[config.mk]
export PLATFORM = ihp-sg13g2
export DESIGN_NAME = lvl_cross_sampler
export DESIGN_NICKNAME = d
export VERILOG_FILES = /design/src/rtl/lvl_cross_sampler.sv
export SDC_FILE = /design/constraint.sdc
export NUM_CORES = 1
export LEC_CHECK = 0
export BUFFER_PORTS_ARGS = -buffer_cell sg13g2_buf_2
export CAP_MARGIN = 30
export CORE_MARGIN = 20
export CORE_UTILIZATION = 47
export DETAILED_ROUTE_END_ITERATION = 16
export PLACE_DENSITY_LB_ADDON = 0.05
export SETUP_SLACK_MARGIN = 0.4
export SLEW_MARGIN = 0
export SYNTH_ARGS = -nofsm -noshare
export SYNTH_HDL_FRONTEND = slang
export SYNTH_SLANG_ARGS = --single-unit
export TNS_END_PERCENT = 30
[constraint.sdc]
create_clock -name clock -period 1.7 [get_ports clock]
set_input_delay 0.17 -clock clock [delete_from_list [all_inputs] [get_ports clock]]
set_output_delay 0.17 -clock clock [all_outputs]
set_load 0.05 [all_outputs]
[src/rtl/lvl_cross_sampler.sv]
// Level-crossing encoder: tracks the band of a uniform level grid occupied by a
// signed 16-bit sample stream and emits one {direction, timestamp} word per level crossed.
`timescale 1ns/1ps
module lvl_cross_sampler #(
    parameter int unsigned LVLS_NUM        = 20,
    parameter int unsigned LVL_RESET_VALUE = 9,
    parameter logic [15:0] LVL_BASE        = 16'h8666,
    parameter logic [15:0] LVL_STEP        = 16'h0CCD
) (
    input  logic        clock,
    input  logic        reset_n,
    input  logic [15:0] adc_data,
    input  logic        adc_valid,
    output logic        adc_ready,
    output logic [15:0] lc_data,
    output logic        lc_valid,
    input  logic        lc_ready,
    output logic [4:0]  curr_lvl
);

    localparam int BASE_I = int'($signed(LVL_BASE));
    localparam int STEP_I = int'(LVL_STEP);
    localparam logic signed [16:0] STEP_S  = 17'(STEP_I);
    localparam logic signed [16:0] RST_LO  = 17'(BASE_I + int'(LVL_RESET_VALUE) * STEP_I);
    localparam logic signed [16:0] RST_HI  = 17'(BASE_I + int'(LVL_RESET_VALUE + 1) * STEP_I);
    localparam logic [4:0]         TOP_LVL = 5'(LVLS_NUM - 1);
    localparam logic [4:0]         RST_LVL = 5'(LVL_RESET_VALUE);
    localparam logic [14:0]        TICK_MAX = 15'h7FFF;

    typedef enum logic [1:0] {
        S_IDLE,
        S_CMP,
        S_EMIT
    } state_t;

    state_t             state_q,  state_d;
    logic [15:0]        sample_q, sample_d;
    logic [14:0]        tick_q,   tick_d;
    logic [4:0]         lvl_q,    lvl_d;
    logic signed [16:0] lo_q,     lo_d;
    logic signed [16:0] hi_q,     hi_d;
    logic [15:0]        data_q,   data_d;
    logic               valid_q,  valid_d;

    logic signed [16:0] sample_ext;
    logic               cross_up;
    logic               cross_dn;

    // NOTE: state flops use non-blocking assignments so every flop samples the
    // pre-edge values of the others, independent of statement order.
    always_ff @(posedge clock or negedge reset_n) begin
        if (!reset_n) begin
            state_q  <= S_IDLE;
            sample_q <= '0;
            tick_q   <= '0;
            lvl_q    <= RST_LVL;
            lo_q     <= RST_LO;
            hi_q     <= RST_HI;
            data_q   <= '0;
            valid_q  <= 1'b0;
        end else begin
            state_q  <= state_d;
            sample_q <= sample_d;
            tick_q   <= tick_d;
            lvl_q    <= lvl_d;
            lo_q     <= lo_d;
            hi_q     <= hi_d;
            data_q   <= data_d;
            valid_q  <= valid_d;
        end
    end

    // NOTE: every signal assigned here gets a default first, so no path leaves
    // one unassigned and no latch is inferred.
    always_comb begin
        state_d  = state_q;
        sample_d = sample_q;
        tick_d   = tick_q;
        lvl_d    = lvl_q;
        lo_d     = lo_q;
        hi_d     = hi_q;
        data_d   = data_q;
        valid_d  = valid_q;

        sample_ext = {sample_q[15], sample_q};
        cross_up   = (sample_ext >= hi_q) && (lvl_q < TOP_LVL);
        cross_dn   = (sample_ext < lo_q) && (lvl_q != 5'd0);

        case (state_q)
            S_IDLE: begin
                if (adc_valid) begin
                    sample_d = adc_data;
                    tick_d   = (tick_q == TICK_MAX) ? tick_q : tick_q + 15'd1;
                    state_d  = S_CMP;
                end
            end
            S_CMP, S_EMIT: begin
                // The handshake cycle re-checks the held sample against the already
                // stepped band, so a follow-on event is valid right after the handshake.
                if (state_q == S_CMP || lc_ready) begin
                    valid_d = 1'b0;
                    state_d = S_IDLE;
                    if (cross_up || cross_dn) begin
                        valid_d = 1'b1;
                        state_d = S_EMIT;
                        data_d  = {cross_up, tick_q};
                        tick_d  = '0;
                        if (cross_up) begin
                            lvl_d = lvl_q + 5'd1;
                            lo_d  = hi_q;
                            hi_d  = hi_q + STEP_S;
                        end else begin
                            lvl_d = lvl_q - 5'd1;
                            hi_d  = lo_q;
                            lo_d  = lo_q - STEP_S;
                        end
                    end
                end
            end
            default: state_d = S_IDLE;
        endcase
    end

    // Gated with reset_n so the block refuses samples for the whole reset interval.
    assign adc_ready = reset_n && (state_q == S_IDLE);
    assign lc_data   = data_q;
    assign lc_valid  = valid_q;
    assign curr_lvl  = lvl_q;

endmodule

==> results of run 1 <==
registers in the layout, indices dropped and copies added (netlist names):
register  flops
hi_q         17
lo_q         17
lc_data      16
sample_q     16
tick_q       15
curr_lvl      5
state_q       2
lc_valid      1
critical path, stage by stage (launching register included):
cell,delay (ns)
dfrbpq_2,0.19
or2_1,0.11
a221oi_1,0.15
buf_2,0.12
nand4_1,0.09
a221oi_1,0.11
buf_2,0.12
a221oi_1,0.13
buf_2,0.12
nor2_2,0.07
buf_8,0.10
buf_8,0.08
buf_1,0.10
o21ai_1,0.09
a22oi_1,0.09
worst max-delay path by stage:
stage | end | slack, ns | cells past startpoint
global placement | hi_q[14]$_DFFE_PN0P_ | -0.15 | 10
finish | lo_q[8]$_DFFE_PN1P_ | -0.1 | 14
detailed placement | lo_q[8]$_DFFE_PN1P_ | -0.18 | 11
floorplan | lo_q[0]$_DFFE_PN1P_ | 0.09 | 12
CTS | lo_q[8]$_DFFE_PN1P_ | -0.1 | 13
global route | lo_q[2]$_DFFE_PN0P_ | -0.26 | 14
per-layer routing:
layer | up-vias | GRT usage (%)
Metal4 | 2 | 0
Metal3 | 86 | 14.7
Metal5 | - | 0
Metal1 | 2630 | -
Metal2 | 2344 | 18.8
per-stage QoR:
stage / instances / setup TNS [ns] / instance area (sq um) / total power [mW] / worst slack (ns)
2_1_floorplan: 618 / 0 / 9740 / 8.88 / 0.0917
3_3_place_gp: 786 / -4.83 / 11000 / 10.5 / -0.145
3_5_place_dp: 786 / -5.49 / 11000 / 10.6 / -0.180
4_1_cts: 814 / -1.62 / 12100 / 13.3 / -0.0953
5_1_grt: 823 / -12.46 / 12500 / 15.2 / -0.262
6_report: 823 / -2.38 / 12500 / 14.3 / -0.100
repair_timing:
item                                    in CTS  in global routing
setup buffers                                4                  9
endpoints found under the setup margin      72                 78
resized for setup                           28                 49
pin swaps                                   16                 30
kinds of logic (layout without fill, tap and decap cells):
family	after synthesis	in the layout	share of synthesized area (%)
mux	43	43	8.03
simple gates	206	206	18.6
buf+inv	92	297	8.57
flops	89	89	44.9
compound gates	176	176	18.1
xor+xnor	12	12	1.79
power groups by stage:
stage / Clock [mW] / Combinational (mW) / Sequential [mW]
after global routing: 2.22 / 8.49 / 4.46
after floorplan: 0 / 4.40 / 4.48
after global placement: 0 / 6.17 / 4.36
after detailed placement: 0 / 6.26 / 4.38
final: 2.10 / 7.87 / 4.38
after CTS: 2.13 / 6.82 / 4.37
synthesized netlist by cell type:
| master | count |
|---|---|
| nor3_1 | 20 |
| buf_16 | 2 |
| dfrbpq_1 | 89 |
| nor2b_2 | 1 |
| nor2b_1 | 14 |
| or3_1 | 4 |
| nor4_1 | 3 |
| nor4_2 | 1 |
| nand3_1 | 13 |
| nor2_1 | 29 |
| nand2b_1 | 25 |
| a221oi_1 | 13 |
| inv_1 | 50 |
| and2_1 | 17 |
| buf_1 | 13 |
| nand2b_2 | 1 |
| xor2_1 | 5 |
| nand3b_1 | 4 |
| nand2_1 | 48 |
| buf_8 | 6 |
| a22oi_1 | 37 |
| nand4_1 | 7 |
| xnor2_1 | 7 |
| or4_1 | 1 |
| and3_1 | 1 |
| mux2_1 | 43 |
| o21ai_1 | 101 |
| buf_2 | 13 |
| or2_1 | 16 |
| a21oi_1 | 18 |
| a21o_1 | 7 |
| nor2_2 | 1 |
| buf_4 | 8 |
final cells by class:
type,instances,area share [%]
multi-input combinational,437,36.9
sequential,89,35.0
timing repair buffer,223,19.6
clock buffer,17,6.00
inverter,50,2.21
clock inverter,7,0.305
==> impl_metrics.toml, run 1 <==
[status]
status = "complete, but fails checks"
violations = "max-fanout violations, negative setup slack"

[pwr]
powerDensity_nw_per_um2 = 1150
p_int_mw = 9.60
peakVddDrop_mv = 16.8
p_switching_mw = 4.74
switching_share_pct = 33.1
p_seq_share_pct = 30.5
p_clk_share_pct = 14.7
cellLeakagePower_nw = 558
pwr-share-comb_pct = 54.8

[clocking]
clkTransAtPathRegs_ns = 0.03
clk_path_buf_depth = 2
cts_hold_buffers = 0
insertion_delay_ns = 0.30
htreeDepth = 4
cts_sinks = 89
cts_tree = "built"
numCtsBuffers = 17
cts_root_buf = "buf_8"

[route]
wirelength_um = 20500
drc = 0
route.metal4.wl_um = 525
top_layer = "Metal5"
wl_metal2_um = 9850
avgRoutedWirePerCell_um = 24.9
via_per_inst = 6.15
drt_iter0_drc = 263
dr_wl_metal3_um = 10100
num_vias = 5062
firstDrtPassIters = 4
ant_nets = 0

[layout]
multi_input_area_sq_um = 4610
seq_area_sq_um = 4380
n_antenna_cell = 0
layout_common_cells = "buf_1, o21ai_1, dfrbpq_1"
fillers = 1083
post-route-util_pct = 62.3
drive_above_1_share_pct = 17.7
finalNetCount = 838
final_common_cell = "buf_1"
syn_to_final_growth_pct = 28.6

[global_routing]
grt_pass1_vias = 5262
grt_pass1_wl_um = 32400
grt_max_degree = 17
antenna_found_initial = 0
grt_overflow_total = 0
grt_usage_pct = 8.27

[yosys]
syn_area_per_cell_sq_um = 15.7
ys_warn_count = 1
synth.cell_area_sq_um = 9720
syn_nets = 638
synth_cells = 618
synth_top_area_share_pct = 44.9
synth-seq-area-share_pct = 44.9
ys_top_cells_by_area = "dfrbpq_1, o21ai_1, mux2_1, a22oi_1, nand2_1"
ys_ff_latch = 89
yosysTopAreaCell = "dfrbpq_1"
ys_types = 33

[timing]
hold_viol = 0
relSlewSlack_pct = 87.6
slew_viol_final = 0
setup_ws_ns = -0.100
post-route-min-period_ns = 1.80
rsz0062_at_grt = "true"
worst_slew_pin_slew_ns = 0.310
clock.fmax_mhz = 556
drv_fanout = 1
finalSetupViolCount = 52
fin_crit_sh_pct = 106
finalClockSkew_ns = 0.00482
holdWs_ns = 0.0219

[die]
die_x_um = 184
die_h_um = 184
tap_cells = 0
die_area_sq_um = 33800
std_cell_rows = 37
core_area_sq_um = 20100
io_pins = 43
initial_core_util_pct = 48.4

[min_path]
worstHoldStart = "lc_ready"
hold_class = "in -> reg"
hold_depth = 2
holdPathEnd = "state_q[1]$_DFFE_PN0P_"

[setup_path]
critPathLaunch = "sample_q[15]$_DFFE_PN0P_"
reg2reg_slack_ns = -0.1
startpoint_type = "flop"
rr_worst_depth = 14
cp.required_ns = 1.87
crit_type = "reg -> reg"
end_kind = "flop"
arrival_ns = 1.97
worstReg2RegEnd = "lo_q[8]$_DFFE_PN1P_"
reg2reg_from = "sample_q[15]$_DFFE_PN0P_"
crit_path_max_fanout = 6

[placed_design]
place_congestion = 0.494
port_buffers = 42
dp_hpwl_um = 15900

[job]
maxCapViolCount = 0
Note: power is estimated with default switching activity, not from simulation.
==> run 2, diff against run 1 <==
--- a/config.mk
+++ b/config.mk
@@ -7,13 +7,16 @@
 export LEC_CHECK = 0
 export BUFFER_PORTS_ARGS = -buffer_cell sg13g2_buf_2
 export CAP_MARGIN = 30
+export CELL_PAD_IN_SITES_DETAIL_PLACEMENT = 1
+export CELL_PAD_IN_SITES_GLOBAL_PLACEMENT = 1
 export CORE_MARGIN = 20
-export CORE_UTILIZATION = 47
+export CORE_UTILIZATION = 44
 export DETAILED_ROUTE_END_ITERATION = 16
 export PLACE_DENSITY_LB_ADDON = 0.05
+export RECOVER_POWER = 50
 export SETUP_SLACK_MARGIN = 0.4
 export SLEW_MARGIN = 0
 export SYNTH_ARGS = -nofsm -noshare
 export SYNTH_HDL_FRONTEND = slang
 export SYNTH_SLANG_ARGS = --single-unit
-export TNS_END_PERCENT = 30
+export TNS_END_PERCENT = 100
==> run 2 against run 1 <==
  * The flow still finishes with violations (max-fanout violations, negative setup slack)
  * Hold slack better by 0.0017 ns
  * Clock skew is essentially flat
  * Cell count up 1.6%
  * Largest cell class unchanged
==> impl_metrics.toml, run 2 (synthesis results as in run 1) <==
[status]
status = "complete, but fails checks"
violations = "max-fanout violations, negative setup slack"

[die]
std_cell_rows = 38
initial_core_util_pct = 45.6
die_x_um = 189
die_area_sq_um = 35600
tap_cells = 0
die_h_um = 189
io_pins = 43
core_area_sq_um = 21300

[layout]
top_regs = "hi_q: 17 flops, lo_q: 17 flops"
final_area_sq_um = 12900
syn_to_final_growth_pct = 33.0
finalNonFillerCells = 836
post-route-util_pct = 60.7
fillers = 1420
n_antenna_cell = 0
drive_above_1_share_pct = 18.8
layout_common_cells = "buf_1, o21ai_1, dfrbpq_1"
finalNetCount = 843
final_common_cell = "buf_1"

[global_routing]
antenna_found_initial = 0
grt_overflow_total = 0
grt_max_degree = 17
grt_usage_pct = 9.08
grt_pass1_wl_um = 37700
grt_pass1_vias = 5634

[timing]
slew_viol_final = 0
setup_ws_ns = -0.176
hold_viol = 0
drv_fanout = 1
fin_crit_sh_pct = 110
relSlewSlack_pct = 88.4
worst_slew_pin_slew_ns = 0.291
post-route-min-period_ns = 1.88
clock.fmax_mhz = 533
finalSetupViolCount = 71
rsz0062_at_grt = "true"
finalClockSkew_ns = 0.00495

[min_path]
hold_class = "in -> reg"
worstHoldStart = "lc_ready"
hold_depth = 2
holdPathEnd = "state_q[1]$_DFFE_PN0P_"

[clocking]
numCtsBuffers = 17
cts_tree = "built"
clk_path_buf_depth = 2
insertion_delay_ns = 0.30
clkTransAtPathRegs_ns = 0.03
htreeDepth = 4
cts_sinks = 89
cts_root_buf = "buf_8"

[setup_path]
slowest_stage = "dfrbpq_2"
reg2reg_from = "sample_q[15]$_DFFE_PN0P_"
crit_path_max_fanout = 4
worstReg2RegEnd = "tick_q[10]$_DFFE_PN0P_"
end_kind = "flop"
startpoint_type = "flop"
cp_slowest_stage_delay_ns = 0.19
arrival_ns = 2.03
path_common_cell = "buf_2"
crit_type = "reg -> reg"
reg2reg_slack_ns = -0.18
worstPathCellList = "or2_1 -> a221oi_1 -> buf_2 -> nand4_1 -> a221oi_1 -> buf_2 -> buf_1 -> nand3b_1 -> a221oi_1 -> buf_2 -> or2_1 -> buf_2 -> o21ai_1"
cp.required_ns = 1.86
rr_worst_depth = 13

[route]
drc = 0
wirelength_um = 24600
drt_iter0_drc = 233
dr_wl_metal3_um = 10800
via_per_inst = 6.32
num_vias = 5282
wl_metal2_um = 13100
ant_nets = 0
firstDrtPassIters = 4
avgRoutedWirePerCell_um = 29.4
route.metal4.wl_um = 708

[placed_design]
dp_hpwl_um = 18300
placed_area_sq_um = 10900
placed_cells = 777
port_buffers = 42
place_congestion = 0.500

[job]
maxCapViolCount = 0
[run 2: cell count changes in the layout (fill, tap and decap cells not counted), moves of 3 or more]
cell      delta
nand2_2      +4
buf_8        +7
nand2_1      -4
buf_4        -3
a21oi_2      +4
a21oi_1      -4
dfrbpq_1     +7
buf_2        +4
dfrbpq_2     -7
buf_16       +6
[run 2: per-stage QoR]
stage / TNS [ns] / worst slack, ns / hold slack [ns]
finish: -8.08 / -0.176 / 0.0236
global route: -15.36 / -0.270 / 0.0202
CTS: -6.86 / -0.162 / 0.00993
detailed placement: -10.68 / -0.248 / 0.276
global placement: -6.80 / -0.188 / 0.263
floorplan: 0 / 0.0918 / 0.251
[run 2: cell type report]
| cell class | instances | area [sq um] | share of cell area [%] |
|---|---|---|---|
| clock inverter | 7 | 38.1 | 0.295 |
| clock buffer | 25 | 807 | 6.25 |
| timing repair buffer | 228 | 2810 | 21.8 |
| sequential | 89 | 4360 | 33.8 |
| inverter | 50 | 272 | 2.11 |
| multi-input combinational | 437 | 4630 | 35.8 |
[run 2: how the worst max path moves through the flow]
stage	from	endpoint	slack, ns	cells after the start
detailed placement	sample_q[9]$_DFFE_PN0P_	lo_q[13]$_DFFE_PN1P_	-0.25	11
finish	sample_q[15]$_DFFE_PN0P_	tick_q[10]$_DFFE_PN0P_	-0.18	13
global route	sample_q[15]$_DFFE_PN0P_	hi_q[14]$_DFFE_PN0P_	-0.27	14
floorplan	sample_q[15]$_DFFE_PN0P_	lo_q[0]$_DFFE_PN1P_	0.09	12
CTS	sample_q[15]$_DFFE_PN0P_	lo_q[0]$_DFFE_PN1P_	-0.16	13
global placement	sample_q[15]$_DFFE_PN0P_	lo_q[10]$_DFFE_PN0P_	-0.19	12
[run 2: what timing repair did]
item	in CTS	in global routing
hold buffers	0	0
gates resized for setup	66	40
pin swaps	39	20
setup buffers	18	9
hold endpoints to repair	0	0
setup endpoints to repair	74	82
cloned	0	0
[run 2: per-layer routing]
metal,part of all wire (%),track usage (%)
Metal5,0,0
Metal4,2.9,0.237
Metal3,44,14.6
Metal2,53,22.4
[run 2: critical path, delay by kind of cell (launching register included)]
kind | cells | cell delay (ns)
buffers and inverters | 5 | 0.55
and+or+nand+nor | 4 | 0.51
AOI/OAI and AO/OA | 4 | 0.47
DFF | 1 | 0.19
Power of run 2 is not shown: default switching activity piles up to over one toggle a cycle in this logic, so the estimate is an artifact.
==> run 3, diff against run 2 <==
--- a/config.mk
+++ b/config.mk
@@ -5,14 +5,15 @@
 export SDC_FILE = /design/constraint.sdc
 export NUM_CORES = 1
 export LEC_CHECK = 0
-export BUFFER_PORTS_ARGS = -buffer_cell sg13g2_buf_2
+export BUFFER_PORTS_ARGS = -buffer_cell sg13g2_buf_4
 export CAP_MARGIN = 30
 export CELL_PAD_IN_SITES_DETAIL_PLACEMENT = 1
 export CELL_PAD_IN_SITES_GLOBAL_PLACEMENT = 1
 export CORE_MARGIN = 20
 export CORE_UTILIZATION = 44
 export DETAILED_ROUTE_END_ITERATION = 16
-export PLACE_DENSITY_LB_ADDON = 0.05
+export MAX_ROUTING_LAYER = Metal4
+export PLACE_DENSITY_LB_ADDON = 0.1
 export RECOVER_POWER = 50
 export SETUP_SLACK_MARGIN = 0.4
 export SLEW_MARGIN = 0
==> run 3 against run 2 <==
  * The flow still finishes with violations (max-fanout violations, negative setup slack)
  * Maximum frequency rose by 1.4%
  * Wire length fell by 4.9%
  * Cell area fell by 1.2%
  * Non-clock buffer count fell by 11
  * First-iteration DRC count rose by 15%
  * Worst setup slack improved by 0.027 ns
  * Cell count fell by 2.3%
  * Hold slack improved by 0.012 ns
  * Via count fell by 2.7%
  * Critical path depth fell by 1
  * Sequential share of layout area rose by 0.53 points
==> impl_metrics.toml, run 3 (synthesis results as in run 1) <==
[status]
status = "complete, but fails checks"
violations = "max-fanout violations, negative setup slack"

[timing]
rsz0062_at_grt = "true"
post-route-min-period_ns = 1.85
tns_ns = -3.37
hold_viol = 0
setup_ws_ns = -0.149
holdWs_ns = 0.0357
relSlewSlack_pct = 87.4
drv_fanout = 1
fin_crit_sh_pct = 109
worst_slew_pin_slew_ns = 0.317
slew_viol_final = 0
finalClockSkew_ns = 0.00465
clock.fmax_mhz = 541
finalSetupViolCount = 56

[clocking]
clk_path_buf_depth = 2
cts_tree = "built"
cts_root_buf = "buf_8"
cts_sinks = 89
insertion_delay_ns = 0.30
numCtsBuffers = 17
cts_hold_buffers = 0
htreeDepth = 4
clkTransAtPathRegs_ns = 0.03

[setup_path]
cp.required_ns = 1.87
critical_path_buf_inv_count = 4
crit_family = "compound AO/OA/AOI/OAI gates"
startpoint_type = "flop"
worstPathCellList = "or2_1 -> a221oi_1 -> buf_2 -> nand4_1 -> a221oi_1 -> a221oi_1 -> buf_2 -> nor2_2 -> buf_2 -> buf_8 -> mux2_1 -> o21ai_1"
crit_type = "reg -> reg"
arrival_ns = 2.02
cp_slowest_stage_delay_ns = 0.20
crit_path_max_fanout = 5
slowest_stage = "a221oi_1"
end_kind = "flop"
reg2reg_from = "sample_q[15]$_DFFE_PN0P_"
critPathLaunch = "sample_q[15]$_DFFE_PN0P_"

[pwr]
peakVddDrop_mv = 13.4
powerDensity_nw_per_um2 = 1150
cellLeakagePower_nw = 555

[min_path]
hold_class = "in -> reg"
worstHoldStart = "lc_ready"

[route]
wirelength_um = 23400
drc = 0
drt_iter0_drc = 268
ant_nets = 0
via_per_inst = 6.29
firstDrtPassIters = 4
num_vias = 5142
avgRoutedWirePerCell_um = 28.6

[global_routing]
antenna_found_initial = 0
grt_overflow_total = 0
grt_usage_pct = 12.2
grt_pass1_wl_um = 36700
grt_pass1_vias = 5596
grt_max_degree = 17

[die]
die_x_um = 189
std_cell_rows = 38
io_pins = 43
die_area_sq_um = 35600
initial_core_util_pct = 45.6
core_area_sq_um = 21300
die_h_um = 189
tap_cells = 0

[layout]
drive_above_1_share_pct = 19.6
syn_to_final_growth_pct = 31.4
layout_common_cells = "buf_1, o21ai_1, dfrbpq_1"
n_antenna_cell = 0
top_regs = "hi_q: 17 flops, lo_q: 17 flops"
final_common_cell = "buf_1"
finalNetCount = 832

[placed_design]
place_congestion = 0.620
dp_hpwl_um = 17600
port_buffers = 42
place_ws_ns = -0.193

[job]
maxCapViolCount = 0
-- run 3: cell type report --
type | instances | area [sq um]
Timing Repair Buffer | 217 | 2670
Fill cell | 1390 | 8540
Sequential cell | 89 | 4380
Multi-Input combinational cell | 437 | 4650
Inverter | 50 | 278
Clock inverter | 7 | 38.1
Clock buffer | 17 | 749
-- run 3: path summary, 6_finish.rpt --
kind | cells past startpoint | to | slack [ns]
max | 12 | hi_q[11]$_DFFE_PN0P_ | -0.15
min | 2 | state_q[1]$_DFFE_PN0P_ | 0.04
max reg2reg | 12 | hi_q[11]$_DFFE_PN0P_ | -0.15
min reg2reg | 1 | curr_lvl[4]$_DFFE_PN0P_ | 0.28
max in group asynchronous | 3 | sample_q[8]$_DFFE_PN0P_ | 0.91
min in group asynchronous | 1 | lc_data[12]$_DFFE_PN0P_ | 0.23
-- run 3: layer usage --
metal / track usage, % / up-vias / routed length, um
Metal5: - / - / 0
Metal4: 0.287 / 0 / 501
Metal3: 14.8 / 98 / 10900
Metal2: 20.7 / 2418 / 12000
Metal1: - / 2626 / -
-- run 3: repair_timing --
| action | 4_1_cts | 5_1_grt |
|---|---|---|
| pin swaps | 46 | 18 |
| endpoints found under the setup margin | 72 | 80 |
| setup buffers | 14 | 11 |
| resized for setup | 63 | 31 |
-- run 3: report_power, final --
group	total, mW	internal, mW	switching [mW]
logic	8.13	4.22	3.90
registers	4.41	4.00	0.409
clock network	2.10	1.42	0.679
-- run 3: stage by stage --
step                      power (mW)  util (%)  std cells  cell area, sq um
final                           14.6      59.9        817             12800
after global routing            15.4      59.9        817             12800
after CTS                       14.1      58.6        806             12500
after detailed placement        10.8      52.1        768             11100
after global placement          10.6      52.1        768             11100
after floorplan                 9.20         -        618              9900
